File: config.mk
export PLATFORM = asap7
export DESIGN_NAME = acos_taylor
export DESIGN_NICKNAME = d
export VERILOG_FILES = /design/src/rtl/acos_taylor.sv
export SDC_FILE = /design/constraint.sdc
export NUM_CORES = 1
export LEC_CHECK = 0
export ABC_CLOCK_PERIOD_IN_PS = 1659
export BUFFER_PORTS_ARGS = -buffer_cell BUFx4_ASAP7_75t_R
export CORE_UTILIZATION = 63
export CORNER = TC
export DETAILED_ROUTE_END_ITERATION = 8
export PLACE_DENSITY = 0.83
export SLEW_MARGIN = 20
export SYNTH_ARGS = -nofsm -noshare
export SYNTH_HDL_FRONTEND = slang
export SYNTH_SLANG_ARGS = --single-unit
File: constraint.sdc
# times in ps, capacitances in fF
create_clock -name clk -period 1659 [get_ports clk]
set_input_delay 82.95 -clock clk [delete_from_list [all_inputs] [get_ports clk]]
set_output_delay 82.95 -clock clk [all_outputs]
set_load 0.5 [all_outputs]
File: src/rtl/acos_taylor.sv
// Sequential inverse cosine: acos(x) = pi/2 - asin(x), with asin(x) from a truncated
// Taylor series in Q2.14, evaluated through one shared multiplier.
module acos_taylor #(
  parameter int MAX_TERMS = 8,
  parameter int FRAC      = 14
) (
  input  logic        clk,
  input  logic        rst,
  input  logic        start,
  input  logic [15:0] the_x,
  input  logic [7:0]  the_y,
  output logic [15:0] ans,
  output logic        ans_ready,
  output logic        busy
);

  localparam logic [15:0] PI_2    = 16'd25736;
  localparam logic [15:0] ONE_Q14 = 16'd16384;

  typedef enum logic [2:0] {
    IDLE,
    LOAD,
    SQUARE,
    MAC,
    POW,
    FINAL,
    DONE
  } state_e;

  state_e      state_q, state_d;
  logic        neg_q, neg_d;
  logic [14:0] mag_q, mag_d;
  logic [14:0] x2_q, x2_d;
  logic [14:0] term_q, term_d;
  logic [16:0] acc_q, acc_d;
  logic [3:0]  n_q, n_d;
  logic [3:0]  k_q, k_d;
  logic [15:0] ans_q, ans_d;

  logic [15:0] mulA, mulB;
  logic [31:0] mulP;
  logic [17:0] mulS;
  logic [15:0] coef;
  logic [15:0] magRaw, magClamp;
  logic [3:0]  nClamp;
  logic [16:0] ansSum, ansDiff;

  always_comb begin
    unique case (k_q[2:0])
      3'd0:    coef = 16'd16384;
      3'd1:    coef = 16'd2731;
      3'd2:    coef = 16'd1229;
      3'd3:    coef = 16'd731;
      3'd4:    coef = 16'd498;
      3'd5:    coef = 16'd367;
      3'd6:    coef = 16'd284;
      default: coef = 16'd229;
    endcase
  end

  // One multiplier serves the square, the coefficient MAC and the power step.
  always_comb begin
    mulA = 16'd0;
    mulB = 16'd0;
    case (state_q)
      SQUARE: begin
        mulA = {1'b0, mag_q};
        mulB = {1'b0, mag_q};
      end
      MAC: begin
        mulA = coef;
        mulB = {1'b0, term_q};
      end
      POW: begin
        mulA = {1'b0, term_q};
        mulB = {1'b0, x2_q};
      end
      default: ;
    endcase
  end

  assign mulP = mulA * mulB;
  assign mulS = mulP[31:FRAC];

  // -32768 negates to 0x8000, which still lands above full scale and clamps.
  assign magRaw   = the_x[15] ? (16'd0 - the_x) : the_x;
  assign magClamp = (magRaw > ONE_Q14) ? ONE_Q14 : magRaw;
  assign nClamp   = (the_y > 8'(MAX_TERMS)) ? 4'(MAX_TERMS) : the_y[3:0];
  assign ansSum   = {1'b0, PI_2} + acc_q;
  assign ansDiff  = {1'b0, PI_2} - acc_q;

  always_comb begin
    state_d = state_q;
    neg_d   = neg_q;
    mag_d   = mag_q;
    x2_d    = x2_q;
    term_d  = term_q;
    acc_d   = acc_q;
    n_d     = n_q;
    k_d     = k_q;
    ans_d   = ans_q;
    case (state_q)
      IDLE: begin
        if (start) state_d = LOAD;
      end
      LOAD: begin
        neg_d   = the_x[15];
        mag_d   = magClamp[14:0];
        n_d     = nClamp;
        term_d  = magClamp[14:0];
        acc_d   = 17'd0;
        k_d     = 4'd0;
        state_d = SQUARE;
      end
      SQUARE: begin
        x2_d    = mulS[14:0];
        state_d = (n_q != 4'd0) ? MAC : FINAL;
      end
      MAC: begin
        acc_d   = acc_q + mulS[16:0];
        state_d = (k_q == 4'(n_q - 4'd1)) ? FINAL : POW;
      end
      POW: begin
        term_d  = mulS[14:0];
        k_d     = k_q + 4'd1;
        state_d = MAC;
      end
      FINAL: begin
        ans_d   = neg_q ? ansSum[15:0] : ansDiff[15:0];
        state_d = DONE;
      end
      DONE: begin
        state_d = IDLE;
      end
      default: state_d = IDLE;
    endcase
  end

  always_ff @(posedge clk or negedge rst) begin
    if (!rst) begin
      state_q <= IDLE;
      neg_q   <= 1'b0;
      mag_q   <= '0;
      x2_q    <= '0;
      term_q  <= '0;
      acc_q   <= '0;
      n_q     <= '0;
      k_q     <= '0;
      ans_q   <= '0;
    end else begin
      state_q <= state_d;
      neg_q   <= neg_d;
      mag_q   <= mag_d;
      x2_q    <= x2_d;
      term_q  <= term_d;
      acc_q   <= acc_d;
      n_q     <= n_d;
      k_q     <= k_d;
      ans_q   <= ans_d;
    end
  end

  assign ans       = ans_q;
  assign ans_ready = (state_q == DONE);
  assign busy      = (state_q != IDLE);

endmodule

Yosys cells after proc, flatten, opt, wreduce, memory -nomap -nowiden --
Index checks and enable logic that the tools add are counted. W data, S select, Z words.
Word-level totals: input bits 27, flip-flop bits (word level) 90, output and inout bits 18, word-level logic and storage cells 52
Operators by class: muxes and demuxes 14, multiply operators 1, order comparisons 2, add/subtract/negate cells 6, reduce and logical (&&, ||, !) cells 6, eq/ne operators 14
Operator list (number):
- $pmux W15 S7 | 1
- $pmux W16 S3 | 1
- $pmux W15 S3 | 1
- $pmux W17 S2 | 1
- $mux W16 | 2
- $mul A16 B16 Y31 | 1
- $pmux W15 S2 | 1
- $eq A3 B3 Y1 const B | 6
- $pmux W3 S6 | 1
- $add A17 B17 Y17 | 1
- $add A15 B16 Y16 const A | 1
- $gt A16 B15 Y1 const B | 1
- $sub A1 B16 Y16 const A | 1
- $sub A15 B16 Y16 const A | 1
- $mux W15 | 1
- $eq A3 B2 Y1 const B | 4
- $gt A8 B4 Y1 const B | 1
- $pmux W4 S2 | 1
- $eq A3 B1 Y1 const B | 2
- $logic_not A3 Y1 | 2
- $mux W3 | 2
- $add A4 B1 Y4 const B | 1
- $eq A4 B4 Y1 | 1
- $mux W4 | 1
- other kinds (6) | 7

Depth between registers and ports, before layout --
Gate-level depths: netlist (run 1).
depth in word-level cells 6, gate-level depth with buffers 43

Worst setup path before layout (run 1) --
OpenSTA, ideal clock, no wires.
kind flip-flop to flip-flop, start point reg state_q[0], end point reg acc_q[13], setup slack 271.2 ps, stages on the path, launching flop included 40, data arrival time 1366.4 ps, required time 1637.6 ps, path buffers 5, cells stage by stage DFFASRHQNx1 NAND2x2 OR2x2 BUFx6f BUFx2 BUFx2 OA222x2 BUFx2 OR2x2 FAx1 FAx1 XOR2x2 XOR2x2 FAx1 INVx1 FAx1 OR2x2 MAJx2 (+4 left out) MAJx2 NAND2x1 AO21x1 AO21x1 NAND2x1 XNOR2x2 FAx1 BUFx2 OR4x1 OR3x1 AND5x1 AO22x2 AO32x1 OA211x2 OA211x2 OR3x1 NAND2x1 AO221x1
On the way: cells in the longest elaborated chain, start to end 5, elaborated cells between the ends (all ways) 10
RTL lines:
- from (decl) | RTL line 30 | state_e state_q, state_d;
- from (signal assigned) | RTL line 151 | state_q <= state_d;
- $eq A3 B3 Y1 or $eq A3 B2 Y1 (tied branches) | RTL line 65 | case (state_q)
- $pmux W16 S3 or $pmux W15 S3 (tied branches) | RTL line 65
- $mul A16 B16 Y31 (*) | RTL line 82 | assign mulP = mulA * mulB;
- net mulP[16] | RTL line 41 | logic [31:0] mulP;
- $add A17 B17 Y17 (*) | RTL line 120 | acc_d = acc_q + mulS[16:0];
- $pmux W17 S2 (*) | RTL line 102 | case (state_q)
- to (signal assigned) | RTL line 146 | acc_q <= '0;
- to (signal assigned) | RTL line 156 | acc_q <= acc_d;
- to (decl) | RTL line 35 | logic [16:0] acc_q, acc_d;
The timed path passes the listed nets; every way through them passes the cells marked *. A chain may end at the register's enable or synchronous reset.

Final worst setup path (run 1) --
Ends and elaborated chain as after synthesis.

==> results.sh, run 1 <==
export IMPL_status="finished clean"
export IMPL_pwr_share_clk=0.048
export IMPL_finalPower_uw=786.0
export IMPL_netlist_top_cells_area="DFFASRHQNx1 17%, FAx1 16%, XNOR2x2 7.3%"
export IMPL_die_h_um=20.01
export IMPL_cp_data_arrival_time_ps=1578
export IMPL_p_leak_uw=0.1920
export IMPL_min_period_over_period=0.9203
export IMPL_ctsHoldBuffers=0
export IMPL_r2r_setup_slack_ps=132
export IMPL_drt_first_pass_iters=6
export IMPL_period_needed_ps=1527
export IMPL_grt_overflow=0
export IMPL_power_frac_comb=0.796
export IMPL_postRouteAntennaNets=0
export IMPL_globalRouteTotalUtil=0.1396
export IMPL_synth_top_cell_by_area="DFFASRHQNx1"
export IMPL_grt_max_degree=90
export IMPL_grt_pass1_vias=13980
export IMPL_antenna_cells=0
export IMPL_drtIter0Drc=391
export IMPL_critical_path_buf_inv_count=7
export IMPL_finalWeightedCongestion=0.6424
export IMPL_wl_m3_um=2382
export IMPL_worstSetupPathType="reg2reg"
export IMPL_clk_latency_ps=70
export IMPL_final_util=0.6671
export IMPL_reg2reg_depth=38
export IMPL_wl_m4_um=749
export IMPL_required_ps=1711
export IMPL_layout_common_cells="295 x INVx1, 162 x FAx1, 154 x AND2x2, 112 x NOR2x1"
export IMPL_clock_sinks=89
export IMPL_m2Wirelength_um=1335
export IMPL_via_per_inst=7.935
export IMPL_avgSynthCellArea_um2=0.1187
export IMPL_path_common_cell="FAx1"
export IMPL_cts_tree="done"
export IMPL_path_max_fanout=24
export IMPL_yosys_warnings=1
export IMPL_rsz0062_at_grt="no"
export IMPL_ioPinCount=45
export IMPL_clkTransAtPathRegs_ps=33
export IMPL_synthDistinctLibCells=48
export IMPL_r2r_end="acc_q[13]"
export IMPL_finalSetupViolations=0
export IMPL_core_um2=320.4
export IMPL_cap_violations=0
export IMPL_cts_setup_buffers=0
export IMPL_max_slew_margin_rel=0.3906
export IMPL_areaGrowthSynthToFinish_pct=4.587
export IMPL_cts_buffers=9
export IMPL_dp_hpwl_um=3607
export IMPL_stdcell_area_um2=213.8
export IMPL_fmax_ghz=0.6550
export IMPL_cp_slowest_stage_delay_ps=97
export IMPL_die_x_um=20.01
export IMPL_worstMarginPinSlew_ps=195.0
export IMPL_regToRegStartpoint="state_q[0]"
export IMPL_hold_violations=0
export IMPL_seq_area_frac_synth=0.1651
export IMPL_start_util=0.6379
export IMPL_switching_share=0.5423
export IMPL_p_int_uw=359.6
export IMPL_routed_wl_um=4586
export IMPL_cts_max_path_buffers=2
export IMPL_critPathTopFamily="adder cells"
export IMPL_htreeDepth=3
export IMPL_tns_ps=0
export IMPL_pwr_share_seq=0.157
export IMPL_setup_worst_path_end_class="flip-flop"
export IMPL_hp_class="in2async"
export IMPL_cp_slowest_cell="AND3x1"
export IMPL_vdd_ir_drop_max_mv=1.321
export IMPL_switchingPower_uw=426.2
export IMPL_place_area_um2=210.6
export IMPL_start_kind="flip-flop"
export IMPL_fin_skew_ps=7.173
export IMPL_dr_total_vias=15290
export IMPL_ys_seq_elements=89
export IMPL_nNetsFinal=1980
export IMPL_drc_errors=0
export IMPL_final_layout_size_suffix_gt1_frac=0.3448
export IMPL_grt_pass1_wl_um=7246
export IMPL_final_common_cell="INVx1"
export IMPL_ctsResizeCount=0
export IMPL_slew_violations=0
export IMPL_powerDensity_nw_per_um2=3677
export IMPL_rows=66
export IMPL_synth_top_cell_area_share=0.1651
export IMPL_cts_root_buf="BUFx4"
export IMPL_ys_flop_type="DFFASRHQNx1"
export IMPL_syn_inst=1722
export IMPL_synth_area_um2=204.4
export IMPL_die_area_um2=400.5
export IMPL_async_reset_ff_frac=1.000
export IMPL_dp_cells=1907
export IMPL_finalNonFillerCells=1927
export IMPL_wl_per_cell_um=2.380
export IMPL_io_buffers=44
==> worst max path at each step <==
stage	startpoint	end	slack, ps	cells after the start
after global placement	state_q[0]	acc_q[13]	188	36
after floorplan	state_q[0]	acc_q[13]	271	39
after CTS	state_q[0]	acc_q[13]	156	36
final	state_q[0]	acc_q[13]	132	38
after detailed placement	state_q[0]	acc_q[13]	161	36
after global routing	state_q[0]	acc_q[13]	92	38
==> power by group through the flow <==
| stage | logic, uW | clock network (uW) | registers, uW |
|---|---|---|---|
| finish | 625 | 37.5 | 123 |
| global route | 647 | 39.6 | 125 |
| CTS | 616 | 37.7 | 122 |
| detailed placement | 615 | 0 | 124 |
| global placement | 607 | 0 | 124 |
| floorplan | 558 | 0 | 112 |
==> Yosys cell counts (34+ instances only) <==
cell type,count
OR3x1,49
INVx1,295
OA21x2,53
AO21x1,96
NOR2x1,112
XOR2x2,43
FAx1,162
NAND2x1,72
OR2x2,96
MAJx2,37
BUFx2,79
OAI21x1,35
AND3x1,46
XNOR2x2,93
AND2x2,154
AOI21x1,34
DFFASRHQNx1,89
==> registers in the layout, indices dropped and copies added, names as in the netlist <==
register and cells:
acc_q 16, ans 16, mag_q 15, term_q 15, x2_q 15, k_q 4
n_q 4, state_q 3, neg_q 1
==> logic make-up after synthesis <==
logic type | count (synthesis) | synth area share
simple gates | 576 | 0.2512
buf+inv | 383 | 0.09630
compound gates | 331 | 0.1890
fa+ha+maj | 199 | 0.1855
xor+xnor | 143 | 0.1127
flops | 89 | 0.1651
other cells | 1 | 0.0002140
==> through the flow <==
stage | hold WS, ps | setup slack, ps
after global routing | 14.02 | 92.34
after CTS | 34.94 | 155.9
final | 17.52 | 132.2
after detailed placement | 57.84 | 161.2
after global placement | 56.66 | 187.7
after floorplan | 54.75 | 271.2
==> metal layers <==
layer / part of all wire / vias up / global-route usage
M1: - / 5204 / -
M2: 0.29 / 8544 / 0.3219
M3: 0.52 / 1408 / 0.2957
M4: 0.16 / 131 / 0.03687
M5: 0.025 / 4 / 0.02326
M6: 0.00087 / 0 / 0
M7: 0 / - / 0
==> layout make-up <==
| type | instances | area [um^2] |
|---|---|---|
| fillers | 1608 | 106.7 |
| tie cells | 89 | 3.893 |
| clock inverters | 6 | 1.050 |
| clock buffers | 9 | 0.9185 |
| repair buffers | 57 | 6.430 |
| flip-flops and latches | 89 | 33.74 |
| inverters | 296 | 12.96 |
| multi-input cells | 1249 | 150.9 |
| well taps | 132 | 3.849 |
Note: power is estimated with default switching activity, not from simulation.
==> run 2, diff against run 1 <==
--- a/config.mk
+++ b/config.mk
@@ -7,10 +7,12 @@
 export LEC_CHECK = 0
 export ABC_CLOCK_PERIOD_IN_PS = 1659
 export BUFFER_PORTS_ARGS = -buffer_cell BUFx4_ASAP7_75t_R
-export CORE_UTILIZATION = 63
+export CELL_PAD_IN_SITES_DETAIL_PLACEMENT = 0
+export CELL_PAD_IN_SITES_GLOBAL_PLACEMENT = 2
+export CORE_UTILIZATION = 42
 export CORNER = TC
 export DETAILED_ROUTE_END_ITERATION = 8
-export PLACE_DENSITY = 0.83
+export PLACE_DENSITY_LB_ADDON = 0.1
 export SLEW_MARGIN = 20
 export SYNTH_ARGS = -nofsm -noshare
 export SYNTH_HDL_FRONTEND = slang
==> run 2 against run 1 <==
Setup slack worse by 37 ps; combinational power about the same; sequential share of layout area about the same; first-iteration DRC count up 3.3%; clock skew down 2.7 ps; cell area about the same; non-clock buffer count down 3; die area up 45%; clock-buffer cell count up 3.
==> results.sh, run 2 (synthesis gave the netlist of run 1 again) <==
export IMPL_path_common_cell="FAx1"
export IMPL_place_ws_ps=111.8
export IMPL_die_h_um=24.06
export IMPL_p_leak_uw=0.1915
export IMPL_wl_per_cell_um=2.651
export IMPL_clock_sinks=89
export IMPL_tns_ps=0
export IMPL_via_per_inst=7.563
export IMPL_layout_common_cells="295 x INVx1, 162 x FAx1, 154 x AND2x2, 112 x NOR2x1"
export IMPL_globalRouteTotalUtil=0.1085
export IMPL_ioPinCount=45
export IMPL_cap_violations=0
export IMPL_cp_slowest_cell="DFFASRHQNx1"
export IMPL_final_layout_size_suffix_gt1_frac=0.3441
export IMPL_worstMarginPinSlew_ps=204.6
export IMPL_fmax_ghz=0.6397
export IMPL_drc_errors=0
export IMPL_htreeDepth=3
export IMPL_hold_slack_ps=38.60
export IMPL_min_period_over_period=0.9423
export IMPL_grt_pass1_vias=13540
export IMPL_max_slew_margin_rel=0.3607
export IMPL_cts_max_path_buffers=2
export IMPL_final_common_cell="INVx1"
export IMPL_status="finished clean"
export IMPL_slew_violations=0
export IMPL_ctsHoldBuffers=0
export IMPL_core_um2=481.8
export IMPL_grt_max_degree=48
export IMPL_setup_worst_path_end_class="flip-flop"
export IMPL_drtIter0Drc=404
export IMPL_vdd_ir_drop_max_mv=1.833
export IMPL_dp_hpwl_um=4221
export IMPL_cp_data_arrival_time_ps=1602
export IMPL_clkTransAtPathRegs_ps=18
export IMPL_start_kind="flip-flop"
export IMPL_period_needed_ps=1563
export IMPL_cts_setup_buffers=0
export IMPL_rsz0062_at_grt="no"
export IMPL_ctsResizeCount=0
export IMPL_final_util=0.4440
export IMPL_worstSetupPathType="reg2reg"
export IMPL_required_ps=1698
export IMPL_die_x_um=24.06
export IMPL_rows=81
export IMPL_routed_wl_um=5182
export IMPL_finalSetupViolations=0
export IMPL_die_area_um2=578.9
export IMPL_powerDensity_nw_per_um2=3728
export IMPL_hold_violations=0
export IMPL_clk_latency_ps=58
export IMPL_fin_ws_ps=95.68
export IMPL_grt_pass1_wl_um=7881
export IMPL_cts_root_buf="BUFx8"
export IMPL_start_util=0.4242
export IMPL_antenna_cells=0
export IMPL_dr_total_vias=14790
export IMPL_drt_first_pass_iters=4
export IMPL_nNetsFinal=1977
export IMPL_cts_buffers=9
export IMPL_path_max_fanout=18
export IMPL_finalPower_uw=797.7
export IMPL_finalWeightedCongestion=0.6014
export IMPL_grt_overflow=0
export IMPL_cp_slowest_stage_delay_ps=109
export IMPL_fin_skew_ps=4.464
export IMPL_cts_tree="done"
export IMPL_hp_class="in2async"
export IMPL_io_buffers=44
export IMPL_postRouteAntennaNets=0
export IMPL_areaGrowthSynthToFinish_pct=4.672
[run 2: changes by cell type in the layout (fill, tap and decap cells not counted), sizes merged]
cell     delta
CKINVDC     -2
[run 2: through the flow]
stage	cells	cell area, um^2
after detailed placement	1939	211.6
after global routing	1955	213.9
after CTS	1955	213.9
final	1955	213.9
after floorplan	1810	208.2
after global placement	1939	211.6
[run 2: routing by layer]
metal / GRT usage / routed length (um) / vias to the layer above
M1: - / - / 5202
M2: 0.2789 / 2182 / 8838
M3: 0.2204 / 2596 / 692
M4: 0.01922 / 357 / 54
M5: 0.009145 / 45 / 0
M6: 0 / 0 / 0
M7: 0 / 0 / -
[run 2: critical path: cells and delay by family (launching register included)]
family / cells / cell delay [ps]
adders and majority gates: 9 / 476
and+or+nand+nor: 11 / 376
AOI/OAI and AO/OA: 9 / 303
buffers and inverters: 6 / 172
DFF: 1 / 109
xor gates and xnor gates: 2 / 94
[run 2: layout make-up]
cell class | instances | area (um^2)
Sequential cell | 89 | 33.74
Inverter | 296 | 12.96
Tap cell | 162 | 4.724
Tie cell | 89 | 3.893
Clock inverter | 4 | 0.3062
Multi-Input combinational cell | 1249 | 150.9
Clock buffer | 12 | 2.027
Timing Repair Buffer | 54 | 5.365
Fill cell | 2666 | 267.9
[run 2: where the power goes]
part	switching [uW]	internal (uW)	leakage, uW	total [uW]
Sequential	34.1	92.0	0.0144	126
Clock	23.4	24.6	0.00310	48.0
Combinational	370	254	0.174	624
Total	427	370	0.192	798
[run 2: worst paths after layout]
path | startpoint | to | slack [ps] | cells past startpoint
setup / recovery | state_q[1] | acc_q[13] | 96 | 37
hold / removal | rst | mag_q[12] | 39 | 1
setup reg to reg | state_q[1] | acc_q[13] | 96 | 37
hold reg to reg | ans[1] | ans[1] | 56 | 1
max in group asynchronous | rst | mag_q[13] | 1474 | 2
min in group clk | the_y[2] | n_q[2] | 51 | 2
==> run 3, diff against run 2 <==
--- a/config.mk
+++ b/config.mk
@@ -5,11 +5,10 @@
 export SDC_FILE = /design/constraint.sdc
 export NUM_CORES = 1
 export LEC_CHECK = 0
-export ABC_CLOCK_PERIOD_IN_PS = 1659
 export BUFFER_PORTS_ARGS = -buffer_cell BUFx4_ASAP7_75t_R
 export CELL_PAD_IN_SITES_DETAIL_PLACEMENT = 0
 export CELL_PAD_IN_SITES_GLOBAL_PLACEMENT = 2
-export CORE_UTILIZATION = 42
+export CORE_UTILIZATION = 38
 export CORNER = TC
 export DETAILED_ROUTE_END_ITERATION = 8
 export PLACE_DENSITY_LB_ADDON = 0.1
==> constraint.sdc (replaced) <==
# times in ps, capacitances in fF
create_clock -name clk -period 1320 [get_ports clk]
set_input_delay 66 -clock clk [delete_from_list [all_inputs] [get_ports clk]]
set_output_delay 66 -clock clk [all_outputs]
set_load 0.5 [all_outputs]
==> run 3 against run 2 <==
Die area is 9.6% higher; routed wire length is 9.4% higher; largest cell class unchanged; hold slack worse by 18 ps; utilization is 1.8 points lower; clock power is 38% higher; combinational power is 43% higher; clock-buffer cell count stayed put; register-to-register slack worse by 55 ps; sequential share of layout area is 0.88 points lower; clock skew is 0.28 ps higher; sequential cell count stayed put; cell area is 5.9% higher.
==> results.sh, run 3 (synthesis gave the netlist of run 1 again) <==
export IMPL_final_common_cell="INVx1"
export IMPL_grt_overflow=0
export IMPL_path_common_cell="FAx1"
export IMPL_cp_slowest_stage_delay_ps=74
export IMPL_via_per_inst=7.499
export IMPL_r2r_setup_slack_ps=41
export IMPL_wl_per_cell_um=2.727
export IMPL_hold_violations=0
export IMPL_grt_pass1_wl_um=8343
export IMPL_die_x_um=25.19
export IMPL_core_um2=531.7
export IMPL_io_buffers=44
export IMPL_status="finished clean"
export IMPL_max_slew_margin_rel=0.3650
export IMPL_grt_pass1_vias=13880
export IMPL_fill_cells=2892
export IMPL_crit_end="acc_q[13]"
export IMPL_fmax_ghz=0.7818
export IMPL_switching_share=0.5123
export IMPL_final_util=0.4262
export IMPL_p_int_uw=541.1
export IMPL_required_ps=1371
export IMPL_ioPinCount=45
export IMPL_dp_hpwl_um=4635
export IMPL_regToRegStartpoint="state_q[1]"
export IMPL_drc_errors=0
export IMPL_layout_common_cells="294 x INVx1, 162 x FAx1, 154 x AND2x2, 112 x NOR2x1, 98 x BUFx3"
export IMPL_clk_latency_ps=59
export IMPL_dp_cells=2010
export IMPL_drt_first_pass_iters=7
export IMPL_seqCellArea_um2=33.74
export IMPL_rows=85
export IMPL_cap_violations=0
export IMPL_min_period_over_period=0.9690
export IMPL_die_h_um=25.19
export IMPL_routed_wl_um=5670
export IMPL_grt_max_degree=48
export IMPL_cp_data_arrival_time_ps=1331
export IMPL_start_util=0.3845
export IMPL_critPathLaunch="state_q[1]"
export IMPL_finalNonFillerCells=2079
export IMPL_start_kind="flip-flop"
export IMPL_power_frac_comb=0.802
export IMPL_fin_skew_ps=4.744
export IMPL_slew_violations=0
export IMPL_finalWeightedCongestion=0.6129
export IMPL_worstSetupPathType="reg2reg"
export IMPL_hp_class="in2async"
export IMPL_reg2reg_depth=38
export IMPL_pwr_share_clk=0.060
export IMPL_setup_worst_path_end_class="flip-flop"
export IMPL_switchingPower_uw=568.6
export IMPL_nNetsFinal=2093
export IMPL_hold_slack_ps=20.65
export IMPL_clkTransAtPathRegs_ps=19
export IMPL_globalRouteTotalUtil=0.1061
export IMPL_drtIter0Drc=323
export IMPL_path_max_fanout=7
export IMPL_r2r_end="acc_q[13]"
export IMPL_cts_root_buf="BUFx8"
export IMPL_finalSetupViolations=0
export IMPL_worstMarginPinSlew_ps=203.2
export IMPL_final_layout_size_suffix_gt1_frac=0.3887
export IMPL_pwr_share_seq=0.139
export IMPL_clock_sinks=89
export IMPL_antenna_cells=0
export IMPL_cts_buffers=9
export IMPL_vdd_ir_drop_max_mv=1.342
export IMPL_cts_max_path_buffers=2
export IMPL_period_needed_ps=1279
export IMPL_cts_tree="done"
export IMPL_dr_total_vias=15590
export IMPL_postRouteAntennaNets=0
export IMPL_multi_input_area_um2=151.6
export IMPL_finalPower_uw=1110
export IMPL_powerDensity_nw_per_um2=4898
export IMPL_areaGrowthSynthToFinish_pct=10.87
export IMPL_cp_slowest_cell="DFFASRHQNx1"
export IMPL_p_leak_uw=0.2155
export IMPL_htreeDepth=3
export IMPL_die_area_um2=634.6
-- run 3: worst min-delay path by stage --
stage,startpoint,to,cells after the start
global placement,ans[10],ans[10],1
floorplan,rst,acc_q[0],0
finish,rst,ans[2],1
global route,rst,ans[2],1
detailed placement,ans[10],ans[10],1
CTS,rst,ans[2],1
-- run 3: per-stage QoR --
step | setup slack (ps) | setup TNS [ps] | instance area, um^2
floorplan | 2.040 | 0 | 208.9
finish | 40.88 | 0 | 226.6
CTS | 0.07083 | 0 | 221.3
global placement | -15.66 | -25.77 | 217.3
detailed placement | -32.88 | -82.45 | 217.8
global route | -3.258 | -3.258 | 226.6
-- run 3: power groups by stage --
| stage | sequential [uW] | combinational, uW | clock (uW) |
|---|---|---|---|
| global route | 156 | 927 | 69.1 |
| global placement | 157 | 834 | 0 |
| CTS | 155 | 852 | 66.8 |
| detailed placement | 157 | 840 | 0 |
| floorplan | 141 | 705 | 0 |
| finish | 154 | 890 | 66.1 |
-- run 3: repair_timing --
item,in CTS,in global routing
resized for setup,4,34
pin swaps,10,51
endpoints found under the setup margin,4,5
hold buffers,0,0
setup buffers,9,41
cloned,0,4
-- run 3: routing by layer --
| metal | GRT usage | routed length [um] | vias up |
|---|---|---|---|
| M3 | 0.2190 | 2867 | 788 |
| M1 | - | - | 5435 |
| M4 | 0.01887 | 408 | 82 |
| M5 | 0.01040 | 74 | 2 |
| M2 | 0.2652 | 2316 | 9283 |
| M7 | 0 | 0 | - |
| M6 | 0 | 2 | 0 |
-- run 3: final cells by class --
type,instances,share of cell area
tie,89,0.01718
clock buffer,12,0.009651
tap,170,0.02187
sequential,89,0.1489
multi-input combinational,1251,0.6690
clock inverter,4,0.001673
timing repair buffer,168,0.07450
inverter,296,0.05726
-- run 3: worst max-delay path, delay by kind of cell, from the launching register on --
kind | cells | cell delay (ps)
flip-flops | 1 | 74
buffers and inverters | 10 | 241
AO/OA/AOI/OAI | 7 | 218
XOR/XNOR | 2 | 70
AND/OR/NAND/NOR | 11 | 308
adder cells (fa/ha/maj) | 8 | 355
